===== src/rtl/handshake_arbiter_if.sv =====
// Signal bundle between the requesters, the arbiter and the pipeline input port.
// The arbiter connects through the master modport; sources and pipeline use slave.
interface handshake_arbiter_if #(
    parameter int unsigned N     = 4,
    parameter int unsigned WIDTH = 16
);
    localparam int unsigned IW = $clog2(N);

    logic [N-1:0]       req;
    logic [N*WIDTH-1:0] data;
    logic [N-1:0]       ack;
    logic               pipe_req;
    logic [WIDTH-1:0]   pipe_data;
    logic               pipe_ack;
    logic [IW-1:0]      grant_id;
    logic               busy;
    logic [15:0]        xfer_count;

    modport master (
        input  req, data, pipe_ack,
        output ack, pipe_req, pipe_data, grant_id, busy, xfer_count
    );

    modport slave (
        output req, data, pipe_ack,
        input  ack, pipe_req, pipe_data, grant_id, busy, xfer_count
    );
endinterface


===== src/rtl/handshake_arbiter.sv =====
// Round-robin arbiter relaying N four-phase requesters into one four-phase
// bundled-data pipeline input; all handshake inputs are synchronized first.
module handshake_arbiter #(
    parameter int unsigned N           = 4,
    parameter int unsigned WIDTH       = 16,
    parameter int unsigned SYNC_STAGES = 2
) (
    input logic                 clk,
    input logic                 rst,
    handshake_arbiter_if.master bus
);
    localparam int unsigned IW = $clog2(N);

    localparam logic [1:0] IDLE    = 2'd0;
    localparam logic [1:0] SEND    = 2'd1;
    localparam logic [1:0] RELEASE = 2'd2;

    logic [SYNC_STAGES-1:0][N-1:0] req_sync_q;
    logic [SYNC_STAGES-1:0]        pack_sync_q;
    logic [N-1:0]                  req_s;
    logic                          pack_s;

    logic [1:0]       state_q, state_d;
    logic [IW-1:0]    ptr_q, ptr_d;
    logic [IW-1:0]    grant_q, grant_d;
    logic             pipe_req_q, pipe_req_d;
    logic [WIDTH-1:0] pipe_data_q, pipe_data_d;
    logic [N-1:0]     ack_q, ack_d;
    logic             busy_q, busy_d;
    logic [15:0]      xfer_q, xfer_d;

    logic             found;
    logic [IW-1:0]    winner;
    int unsigned      idx;

    always_ff @(posedge clk or posedge rst) begin
        if (rst) begin
            req_sync_q  <= '0;
            pack_sync_q <= '0;
        end else begin
            req_sync_q  <= {req_sync_q[SYNC_STAGES-2:0], bus.req};
            pack_sync_q <= {pack_sync_q[SYNC_STAGES-2:0], bus.pipe_ack};
        end
    end

    assign req_s  = req_sync_q[SYNC_STAGES-1];
    assign pack_s = pack_sync_q[SYNC_STAGES-1];

    // First set request scanning upward from ptr, wrapping modulo N.
    always_comb begin
        found  = 1'b0;
        winner = '0;
        idx    = 0;
        for (int unsigned k = 0; k < N; k++) begin
            idx = (32'(ptr_q) + k) % N;
            if (!found && req_s[idx]) begin
                found  = 1'b1;
                winner = IW'(idx);
            end
        end
    end

    always_comb begin
        state_d     = state_q;
        ptr_d       = ptr_q;
        grant_d     = grant_q;
        pipe_req_d  = pipe_req_q;
        pipe_data_d = pipe_data_q;
        ack_d       = ack_q;
        busy_d      = busy_q;
        xfer_d      = xfer_q;
        case (state_q)
            IDLE: begin
                if (found && !pack_s) begin
                    state_d     = SEND;
                    grant_d     = winner;
                    pipe_data_d = bus.data[32'(winner)*WIDTH +: WIDTH];
                    pipe_req_d  = 1'b1;
                    busy_d      = 1'b1;
                end
            end
            SEND: begin
                if (pack_s) begin
                    state_d        = RELEASE;
                    pipe_req_d     = 1'b0;
                    ack_d          = '0;
                    ack_d[grant_q] = 1'b1;
                end
            end
            RELEASE: begin
                if (!req_s[grant_q] && !pack_s) begin
                    state_d = IDLE;
                    ack_d   = '0;
                    ptr_d   = (32'(grant_q) == N - 1) ? '0 : grant_q + IW'(1);
                    xfer_d  = xfer_q + 16'd1;
                    busy_d  = 1'b0;
                end
            end
            default: begin
                state_d    = IDLE;
                pipe_req_d = 1'b0;
                ack_d      = '0;
                busy_d     = 1'b0;
            end
        endcase
    end

    always_ff @(posedge clk or posedge rst) begin
        if (rst) begin
            state_q     <= IDLE;
            ptr_q       <= '0;
            grant_q     <= '0;
            pipe_req_q  <= 1'b0;
            pipe_data_q <= '0;
            ack_q       <= '0;
            busy_q      <= 1'b0;
            xfer_q      <= '0;
        end else begin
            state_q     <= state_d;
            ptr_q       <= ptr_d;
            grant_q     <= grant_d;
            pipe_req_q  <= pipe_req_d;
            pipe_data_q <= pipe_data_d;
            ack_q       <= ack_d;
            busy_q      <= busy_d;
            xfer_q      <= xfer_d;
        end
    end

    assign bus.ack        = ack_q;
    assign bus.pipe_req   = pipe_req_q;
    assign bus.pipe_data  = pipe_data_q;
    assign bus.grant_id   = grant_q;
    assign bus.busy       = busy_q;
    assign bus.xfer_count = xfer_q;
endmodule

===== src/flat_wrapper.sv =====
// flat-port wrapper written by rule: the top's interface ports become plain ports
module handshake_arbiter_flat 
#(
    parameter int unsigned N           = 4,
    parameter int unsigned WIDTH       = 16,
    parameter int unsigned SYNC_STAGES = 2
)
  (clk, rst, bus_req, bus_data, bus_pipe_ack, bus_ack, bus_pipe_req, bus_pipe_data, bus_grant_id, bus_busy, bus_xfer_count);
  handshake_arbiter_if #(.N(N), .WIDTH(WIDTH)) bus_i ();
  input logic clk;
  input logic rst;
  input wire logic [$bits(bus_i.req)-1:0] bus_req;
  input wire logic [$bits(bus_i.data)-1:0] bus_data;
  input wire logic [$bits(bus_i.pipe_ack)-1:0] bus_pipe_ack;
  output wire logic [$bits(bus_i.ack)-1:0] bus_ack;
  output wire logic [$bits(bus_i.pipe_req)-1:0] bus_pipe_req;
  output wire logic [$bits(bus_i.pipe_data)-1:0] bus_pipe_data;
  output wire logic [$bits(bus_i.grant_id)-1:0] bus_grant_id;
  output wire logic [$bits(bus_i.busy)-1:0] bus_busy;
  output wire logic [$bits(bus_i.xfer_count)-1:0] bus_xfer_count;
  assign bus_i.req = bus_req;
  assign bus_i.data = bus_data;
  assign bus_i.pipe_ack = bus_pipe_ack;
  assign bus_ack = bus_i.ack;
  assign bus_pipe_req = bus_i.pipe_req;
  assign bus_pipe_data = bus_i.pipe_data;
  assign bus_grant_id = bus_i.grant_id;
  assign bus_busy = bus_i.busy;
  assign bus_xfer_count = bus_i.xfer_count;
  handshake_arbiter #(.N(N), .WIDTH(WIDTH), .SYNC_STAGES(SYNC_STAGES)) u_core (.clk(clk), .rst(rst), .bus(bus_i));
endmodule

===== config.mk =====
export PLATFORM = ihp-sg13g2
export DESIGN_NAME = handshake_arbiter_flat
export DESIGN_NICKNAME = d
export VERILOG_FILES = /design/src/rtl/handshake_arbiter_if.sv /design/src/rtl/handshake_arbiter.sv /design/src/flat_wrapper.sv
export SDC_FILE = /design/constraint.sdc
export NUM_CORES = 1
export LEC_CHECK = 0
export ABC_AREA = 1
export CAP_MARGIN = 20
export CELL_PAD_IN_SITES_DETAIL_PLACEMENT = 1
export CELL_PAD_IN_SITES_GLOBAL_PLACEMENT = 2
export CORE_UTILIZATION = 35
export CTS_CLUSTER_SIZE = 4
export DETAILED_ROUTE_END_ITERATION = 10
export DONT_BUFFER_PORTS = 1
export GPL_TIMING_DRIVEN = 0
export PLACE_DENSITY = 0.83
export SETUP_SLACK_MARGIN = 0.05
export SLEW_MARGIN = 10
export SYNTH_ARGS = -nofsm -noshare
export SYNTH_HDL_FRONTEND = slang
export SYNTH_SLANG_ARGS = --single-unit

===== constraint.sdc =====
create_clock -name clk -period 1.6 [get_ports clk]
set_input_delay 0.08 -clock clk [delete_from_list [all_inputs] [get_ports clk]]
set_output_delay 0.08 -clock clk [all_outputs]
set_load 0.005 [all_outputs]

# After elaboration in Yosys (flattened, before gate mapping)
# Index checks and enable logic that the tools add are counted.
# Widths: inputs -> output; s select.
# word_totals
register_bits,54
input_bits,71
output_inout_bits,40
elab_cells,83
# op_classes
addsub,5
order_cmp,6
n_eq_ne,6
n_shift,1
n_mux,33
bitwise_logic,3
n_reduce_logical,18
# op_table
cell,n
$shiftx 64x7->16,1
$add 16x1->16 const B,1
$mux 2,8
$lt 2x3->1 const B,5
$mux 1,13
$pmux 4 s3,1
$reduce_and 3->1,4
$bmux 1 s2,5
$mux 4,2
$logic_and 1x1->1,6
$ne 2x1->1 const B,3
$pmux 1 s3,2
$pmux 2 s3,1
$logic_not 1->1,5
$add 2x1->2 const B,2
$add 2x2->2 const B,2
$eq 2x2->1 const B,2
$reduce_and 2->1,2
$not 1->1,3
$demux 1 s2,1
$eq 2x1->1 const B,1
$ge 2x1->1 const B,1
$logic_not 2->1,1

# Longest topological paths before layout
# Gate-level depths: netlist of run 1.
# logic_depth
word_depth,15
ltp_mapped,16
ltp_nobuf,14

# Worst setup path after synthesis of run 1
# No wires, ideal clock.
# synth_path
path_type,register to register
from,reg u_core.ptr_q[0]
to,reg u_core.pipe_data_q[0] (netlist: u_core.bus.pipe_data[0])
setup_ns,0.120
arrival_time_ns,1.156
required_time_ns,1.480
setup_slack_ns,0.325
stages_incl_launch_ff,14
path_buffers,2
synth_period_minus_slack_ns,1.275
cell_sequence,dfrbpq_1 -> buf_8 -> xnor2_1 -> nor2_1 -> nor2_2 -> nand2_1 -> nand3_1 -> nand2_2 -> buf_8 -> nand2_2 -> nand3_1 -> nand2_1 -> nand2_1 -> nand2_1
# synth_between
elab_chain_len,14
word_cells_on_any_way,28
cone_classes,add/sub: 3; shift: 1; mux: 16; reduce/logical: 8
# synth_rtl
item,line,rtl
from (decl),handshake_arbiter.sv:24,"logic [IW-1:0] ptr_q, ptr_d;"
from (signal assigned),handshake_arbiter.sv:120,ptr_q <= ptr_d;
branches (longest 14 deep; another with $add 2x1->2),n/a,
to (signal assigned),handshake_arbiter.sv:123,pipe_data_q <= pipe_data_d;
to (decl),handshake_arbiter.sv:27,"logic [WIDTH-1:0] pipe_data_q, pipe_data_d;"
# Several ways; the timed one is not identified. The select of a mux whose other input is x is not followed.
# A chain may end at the register's enable or synchronous reset.

# Worst setup path after layout of run 1
# Ends and elaborated chain as after synthesis.

==> results of run 1 <==
==> report_power, final <==
part | internal (uW) | total (uW) | switching, uW
Combinational | 1820 | 3510 | 1690
Clock | 212 | 503 | 291
Sequential | 2350 | 2590 | 230
Total | 4390 | 6600 | 2210
==> worst max path at each step <==
stage | depth (start not counted) | end | slack [ps]
floorplan | 13 | u_core.bus.pipe_data[0] | 320
CTS | 17 | u_core.bus.pipe_data[0] | 50
global route | 18 | u_core.bus.pipe_data[0] | -50
detailed placement | 17 | u_core.bus.pipe_data[0] | -410
finish | 18 | u_core.bus.pipe_data[0] | 80
global placement | 13 | u_core.bus.pipe_data[15] | -40
==> area by class of cell <==
| class | instances | area share |
|---|---|---|
| multi-input combinational | 267 | 0.385 |
| timing repair buffer | 48 | 0.105 |
| sequential | 54 | 0.408 |
| clock inverter | 2 | 0.00168 |
| clock buffer | 9 | 0.0201 |
| inverter | 51 | 0.0453 |
| buffer | 12 | 0.0350 |
==> sequential cells by signal, summed over array words and instances, names as in the netlist, 4 cells and up <==
signal,flops
u_core.req_s,4
u_core.bus.pipe_data,16
u_core.bus.xfer_count,16
u_core.bus.ack,4
u_core.req_sync_q,4
==> cell usage in the layout, fill, tap and decap left out, drive strengths merged <==
| master | synthesis | layout |
|---|---|---|
| dlygate4sd3 | 0 | 5 |
| a21oi | 6 | 6 |
| nand2b | 38 | 38 |
| nor3 | 6 | 6 |
| xor2 | 3 | 3 |
| nand3b | 9 | 9 |
| nor2b | 7 | 7 |
| buf | 13 | 64 |
| nand3 | 57 | 57 |
| o21ai | 9 | 9 |
| nor2 | 33 | 33 |
| nor4 | 2 | 2 |
| xnor2 | 10 | 10 |
| a22oi | 1 | 1 |
| nand2 | 77 | 77 |
| inv | 51 | 53 |
| nand4 | 4 | 4 |
| a21o | 5 | 5 |
| dfrbpq | 54 | 54 |
==> synth_stat cells (all sizes together) <==
master   n
nand2b  38
xor2     3
a22oi    1
nor2b    7
nor4     2
nor3     6
nor2    33
xnor2   10
o21ai    9
buf     13
nand4    4
a21o     5
nand3   57
nand2   77
nand3b   9
dfrbpq  54
a21oi    6
inv     51
==> routing by layer <==
metal	track usage	vias to the layer above
Metal1	-	1381
Metal2	0.172	1158
Metal3	0.108	8
Metal4	0	0
Metal5	0	-
==> tightest hold or removal path, stage by stage <==
cell      delay (ps)
nand2b_1          70
nand3_1           40
nand3_1           60
==> per-stage QoR <==
stage	power [uW]	cell area [sq um]	setup slack (ps)	setup TNS (ps)
3_3_place_gp	4930	5550	-44.5	-439
6_report	6600	6490	79.0	0
3_5_place_dp	5130	5720	-414	-5970
4_1_cts	6140	6190	50.2	0
2_1_floorplan	4370	5550	325	0
5_1_grt	7070	6490	-54.3	-348
==> kinds of logic after synthesis <==
logic type	after synthesis	synth area share
flops	54	0.476
simple gates	233	0.366
xor+xnor	13	0.0340
compound gates	21	0.0379
buf+inv	64	0.0853
==> what timing repair did <==
action,4_1_cts,5_1_grt
hold endpoints to repair,5,0
pin swaps,5,17
setup buffers,9,12
hold buffers,5,0
resized for setup,36,32
endpoints found under the setup margin,21,21
==> results.py, run 1 <==
metrics = {
    "sta": {
        "final_max_slew_viol_count": 0,
        "finalSetupViolCount": 0,
        "rsz0062_at_grt": "yes",
        "skew_ps": 4.07,
        "hold_viol_final": 0,
        "fin_crit_ps": 1520,
        "timing.hold.ws_ps": 37.0,
        "fin_crit_sh": 0.951,
        "relSlewSlack": 0.880,
        "worstMarginPinSlew_ps": 300,
        "fmax_ghz": 0.657,
        "drv_fanout": 0,
    },
    "synth": {
        "ys_warn_count": 1,
        "yosysTopAreaCell": "dfrbpq_1",
        "ys_types": 27,
        "syn_area_per_cell_sq_um": 14.4,
        "synth_nets": 456,
        "synth_seq_cells": 54,
        "syn-cell-area_sq_um": 5550,
        "synth_cells": 385,
        "synth_seq_area_share": 0.476,
        "netlist.area_leader.share": 0.476,
        "synthTopCellsByArea": "dfrbpq_1 (48%), nand3_1 (9.3%), nand2_1 (9.0%)",
    },
    "route": {
        "wl_metal4_um": 45,
        "topRoutingLayerUsed": "Metal4",
        "wl_metal2_um": 7310,
        "drc": 0,
        "drtAntennaViolNets": 0,
        "vias": 2547,
        "drt_iter0_drc": 65,
        "drt-pass1-iter-count": 4,
        "route.metal3.wl_um": 5750,
        "routedWlPerCell_um": 29.6,
        "viasPerCell": 5.75,
        "routed_wl_um": 13100,
    },
    "layout": {
        "syn2layout_area_growth_pct": 16.8,
        "num_antenna_cells": 0,
        "finalNetCount": 514,
        "instances_no_fill": 443,
        "nFillCells": 1093,
        "drive_gt1_frac": 0.178,
        "regArea_sq_um": 2650,
        "multi_input_area_sq_um": 2500,
        "postLayoutCoreUtil": 0.428,
    },
    "global_routing": {
        "grt_max_degree": 9,
        "gr-total-overflow": 0,
        "grtUsageTotal": 0.0682,
        "grt_pass1_vias": 2767,
        "grt_pass1_wl_um": 19800,
        "grt_antenna_before_repair": 0,
    },
    "die": {
        "taps": 0,
        "core_area_sq_um": 15200,
        "die_y_um": 161,
        "rows": 32,
        "die_x_um": 161,
        "die-area_sq_um": 25900,
        "ioPinCount": 111,
        "start_util": 0.366,
    },
    "run": {
        "cap_violations": 0,
    },
    "hold_path": {
        "hp-class": "in -> reg",
        "min_path_cells": 3,
        "hold_path.startpoint": "bus_data[31]",
        "holdPathEnd": "u_core.bus.pipe_data[15]",
    },
    "placement": {
        "dp.cells": 408,
        "io_buffers": 0,
        "dpl.hpwl_um": 10400,
        "place_congestion": 0.578,
    },
    "setup_path": {
        "cp_num_buf_inv": 7,
        "crit_path_top_delay_cell": "dfrbpq_1",
        "cp_top_family": "simple AND/OR/NAND/NOR gates",
        "rrSetupSlack_ps": 80,
        "crit_top_cell": "nand2_2",
        "slowest_delay_ps": 190,
        "reg2reg_depth": 18,
        "crit_path_end_kind": "register",
        "required_ps": 1720,
        "r2r_start": "u_core.ptr_q[0]",
        "crit_type": "reg -> reg",
        "path_max_fanout": 8,
        "cp_cell_sequence": "buf_8, buf_16, xnor2_1, buf_2, nand2_2, inv_2, nor2_2, nand2_2, nand2_2, nand2_2, buf_8, buf_16, buf_16, nand2b_2, nand3_1, nand2_1, nand2_2, nand2_2",
        "r2r_end": "u_core.bus.pipe_data[0]",
        "cp.arrival_ps": 1650,
        "start_kind": "register",
        "crit_start": "u_core.ptr_q[0]",
    },
    "clocking": {
        "cts_inserted_buffers": 9,
        "cts_tree": "done",
        "htree_levels": 3,
        "clk_pin_slew_ps": 50,
        "cts-root-buf": "buf_4",
        "clkSinkCount": 54,
        "clk_latency_ps": 240,
        "cts_buffer_depth": 2,
    },
    "power": {
        "power.leakage_uw": 0.534,
        "power.density_nw_per_um2": 1020,
        "ir_worst_vdd_uv": 11700,
    },
    "status": {
        "run_status": "finished, final reports clean",
    },
}
Note: power is estimated with default switching activity, not from simulation.
==> run 2: changes to the inputs <==
--- a/config.mk
+++ b/config.mk
@@ -5,16 +5,16 @@
 export SDC_FILE = /design/constraint.sdc
 export NUM_CORES = 1
 export LEC_CHECK = 0
-export ABC_AREA = 1
 export CAP_MARGIN = 20
 export CELL_PAD_IN_SITES_DETAIL_PLACEMENT = 1
 export CELL_PAD_IN_SITES_GLOBAL_PLACEMENT = 2
+export CORE_MARGIN = 22
 export CORE_UTILIZATION = 35
 export CTS_CLUSTER_SIZE = 4
 export DETAILED_ROUTE_END_ITERATION = 10
 export DONT_BUFFER_PORTS = 1
 export GPL_TIMING_DRIVEN = 0
-export PLACE_DENSITY = 0.83
+export PLACE_DENSITY = 0.79
 export SETUP_SLACK_MARGIN = 0.05
 export SLEW_MARGIN = 10
 export SYNTH_ARGS = -nofsm -noshare
==> results.py, run 2 <==
metrics = {
    "sta": {
        "final_max_slew_viol_count": 0,
        "worstMarginPinSlew_ps": 264,
        "drv_fanout": 0,
        "fin_crit_sh": 0.917,
        "hold_viol_final": 0,
        "relSlewSlack": 0.895,
        "finalSetupViolCount": 0,
        "fin_crit_ps": 1470,
        "rsz0062_at_grt": "yes",
        "skew_ps": 7.02,
        "fmax_ghz": 0.681,
    },
    "route": {
        "viasPerCell": 6.19,
        "drt-pass1-iter-count": 4,
        "routedWlPerCell_um": 35.5,
        "drc": 0,
        "routed_wl_um": 10600,
        "route.metal3.wl_um": 4160,
        "wl_metal2_um": 6370,
        "vias": 1846,
        "wl_metal4_um": 28,
        "drt_iter0_drc": 93,
        "drtAntennaViolNets": 0,
    },
    "synth": {
        "synth_seq_cells": 54,
        "ys_types": 29,
        "yosys.area_share.simple": 0.158,
        "synth_seq_area_share": 0.547,
        "synth-compound-area-share": 0.0708,
        "synth.most_common_cell": "dfrbpq_1",
        "synth_nets": 320,
        "yosysTopAreaCell": "dfrbpq_1",
        "synth_cells": 249,
        "synth_xor_area_frac": 0.0510,
        "synth_comb_area_leader": "simple AND/OR/NAND/NOR gates",
        "synthTopCellsByArea": "dfrbpq_1 (55%), mux2_1 (12%), nand2_1 (3.9%)",
        "syn-cell-area_sq_um": 4840,
        "ys_warn_count": 1,
        "netlist.area_leader.share": 0.547,
        "synthFlopType": "dfrbpq_1",
        "synthTopCellsByCount": "dfrbpq_1 (54), mux2_1 (32), nand2_1 (26), nand2b_1 (20), a22oi_1 (17)",
        "syn_area_per_cell_sq_um": 19.4,
        "yosys-mux-area-fraction": 0.132,
    },
    "layout": {
        "finalNetCount": 369,
        "num_antenna_cells": 0,
        "postLayoutCoreUtil": 0.403,
        "final_common_cell": "dfrbpq_1",
        "mostFrequentLayoutCells": "dfrbpq_1 (53), buf_1 (35), mux2_1 (32), nand2_1 (26), nand2b_1 (20)",
        "drive_gt1_frac": 0.0973,
        "syn2layout_area_growth_pct": 10.7,
    },
    "setup_path": {
        "cp_top_family": "simple AND/OR/NAND/NOR gates",
        "crit_path_end_kind": "register",
        "path_max_fanout": 6,
        "cp.arrival_ps": 1570,
        "slowest_delay_ps": 230,
        "crit_path_top_delay_cell": "dfrbpq_2",
        "start_kind": "register",
        "cp_cell_sequence": "buf_16, mux4_1, nand3b_1, buf_4, or2_2, or3_2, nor2_1, xor2_1",
        "cp_num_buf_inv": 2,
        "crit_type": "reg -> reg",
        "required_ps": 1710,
    },
    "global_routing": {
        "grt_pass1_vias": 2034,
        "grtUsageTotal": 0.0543,
        "grt_pass1_wl_um": 15400,
        "grt_antenna_before_repair": 0,
        "gr-total-overflow": 0,
        "grt_max_degree": 11,
    },
    "power": {
        "power.density_nw_per_um2": 744,
        "p_sw_uw": 918,
        "clock_power_share": 0.125,
        "power.leakage_uw": 0.497,
        "pwr-share-comb": 0.244,
        "seqPwrFrac": 0.631,
        "p_int_uw": 3070,
        "p_total_uw": 3980,
        "switching_share": 0.230,
        "ir_worst_vdd_uv": 8060,
    },
    "placement": {
        "dpl.hpwl_um": 8580,
        "place_congestion": 0.542,
        "io_buffers": 0,
    },
    "clocking": {
        "htree_levels": 3,
        "cts_inserted_buffers": 9,
        "cts_buffer_depth": 2,
        "cts-root-buf": "buf_4",
        "cts_tree": "done",
        "clk_pin_slew_ps": 50,
        "clk_latency_ps": 230,
        "clkSinkCount": 54,
    },
    "die": {
        "die-area_sq_um": 26100,
        "core_area_sq_um": 13300,
        "start_util": 0.364,
        "die_y_um": 162,
        "ioPinCount": 111,
        "die_x_um": 162,
        "rows": 30,
        "taps": 0,
    },
    "run": {
        "cap_violations": 0,
    },
    "status": {
        "run_status": "finished, final reports clean",
    },
    "hold_path": {
        "hp-class": "in -> reg",
    },
}
==> run 2: changes by cell type in the layout (fill, tap and decap cells not counted), sizes merged, moves of 4 or more <==
cell / change
xor2: +4
nand2: -51
nand3b: -8
nand3: -52
inv: -39
a22oi: +16
nor3: -4
buf: -10
nor2: -17
nand2b: -18
mux2: +33
==> run 2: power by group through the flow <==
stage | sequential (uW) | clock (uW) | combinational (uW)
3_5_place_dp | 2560 | 0 | 918
3_3_place_gp | 2560 | 0 | 869
6_report | 2510 | 496 | 972
4_1_cts | 2540 | 515 | 941
2_1_floorplan | 2450 | 0 | 749
5_1_grt | 2560 | 558 | 1080
==> run 2: worst paths after layout <==
kind / start / endpoint / slack (ps) / depth (start not counted)
max: u_core.bus.grant_id[0] / u_core.bus.xfer_count[13] / 130 / 8
min: bus_data[61] / u_core.bus.pipe_data[13] / 50 / 3
max reg2reg: u_core.bus.grant_id[0] / u_core.bus.xfer_count[13] / 130 / 8
min reg2reg: u_core.pack_sync_q[0] / u_core.pack_sync_q[1] / 200 / 0
max in group asynchronous: rst / u_core.bus.xfer_count[3] / 880 / 4
min in group asynchronous: rst / u_core.req_sync_q[0] / 150 / 2
==> run 2: per-layer routing <==
layer   global-route usage  vias up  part of all wire
Metal3              0.0786        4              0.39
Metal2               0.147      845              0.60
Metal1                   -      997                 -
Metal4                   0        0            0.0026
Metal5                   0        -                 0
==> run 2: cell type report <==
type	instances	area, sq um
Buffer	12	134
Clock buffer	9	131
Clock inverter	2	10.9
Fill cell	904	7930
Inverter	12	65.3
Multi-Input combinational cell	171	2020
Sequential cell	54	2650
Timing Repair Buffer	38	350
==> run 2: kinds of logic (layout without fill, tap and decap cells) <==
logic type      count (synthesis)  in the layout
flops                          54             54
buf+inv                        24             73
compound gates                 32             32
xor+xnor                       17             17
simple gates                   88             88
mux                            34             34
==> run 2: repair_timing <==
action,CTS,global route
pin swaps,0,7
resized for setup,7,8
setup buffers,1,14
endpoints found under the hold margin,5,0
endpoints found under the setup margin,19,22
hold buffers,5,0
==> run 2: worst reg2reg max path: cells and delay by family, from the launching register on <==
family,cells,stage delay (ps)
xor gates and xnor gates,1,120
buffers and inverters,2,200
DFF,1,230
muxes,1,220
and+or+nand+nor,4,590
==> run 2: through the flow <==
step | cell area, sq um | setup slack (ps) | TNS [ps] | hold slack, ps | instances
floorplan | 4840 | 181 | 0 | 112 | 249
global placement | 4840 | -21.8 | -655 | 113 | 249
detailed placement | 4960 | -69.5 | -229 | 113 | 266
CTS | 5210 | 58.2 | 0 | 44.5 | 283
global route | 5350 | 35.8 | 0 | 31.5 | 298
finish | 5350 | 132 | 0 | 53.6 | 298
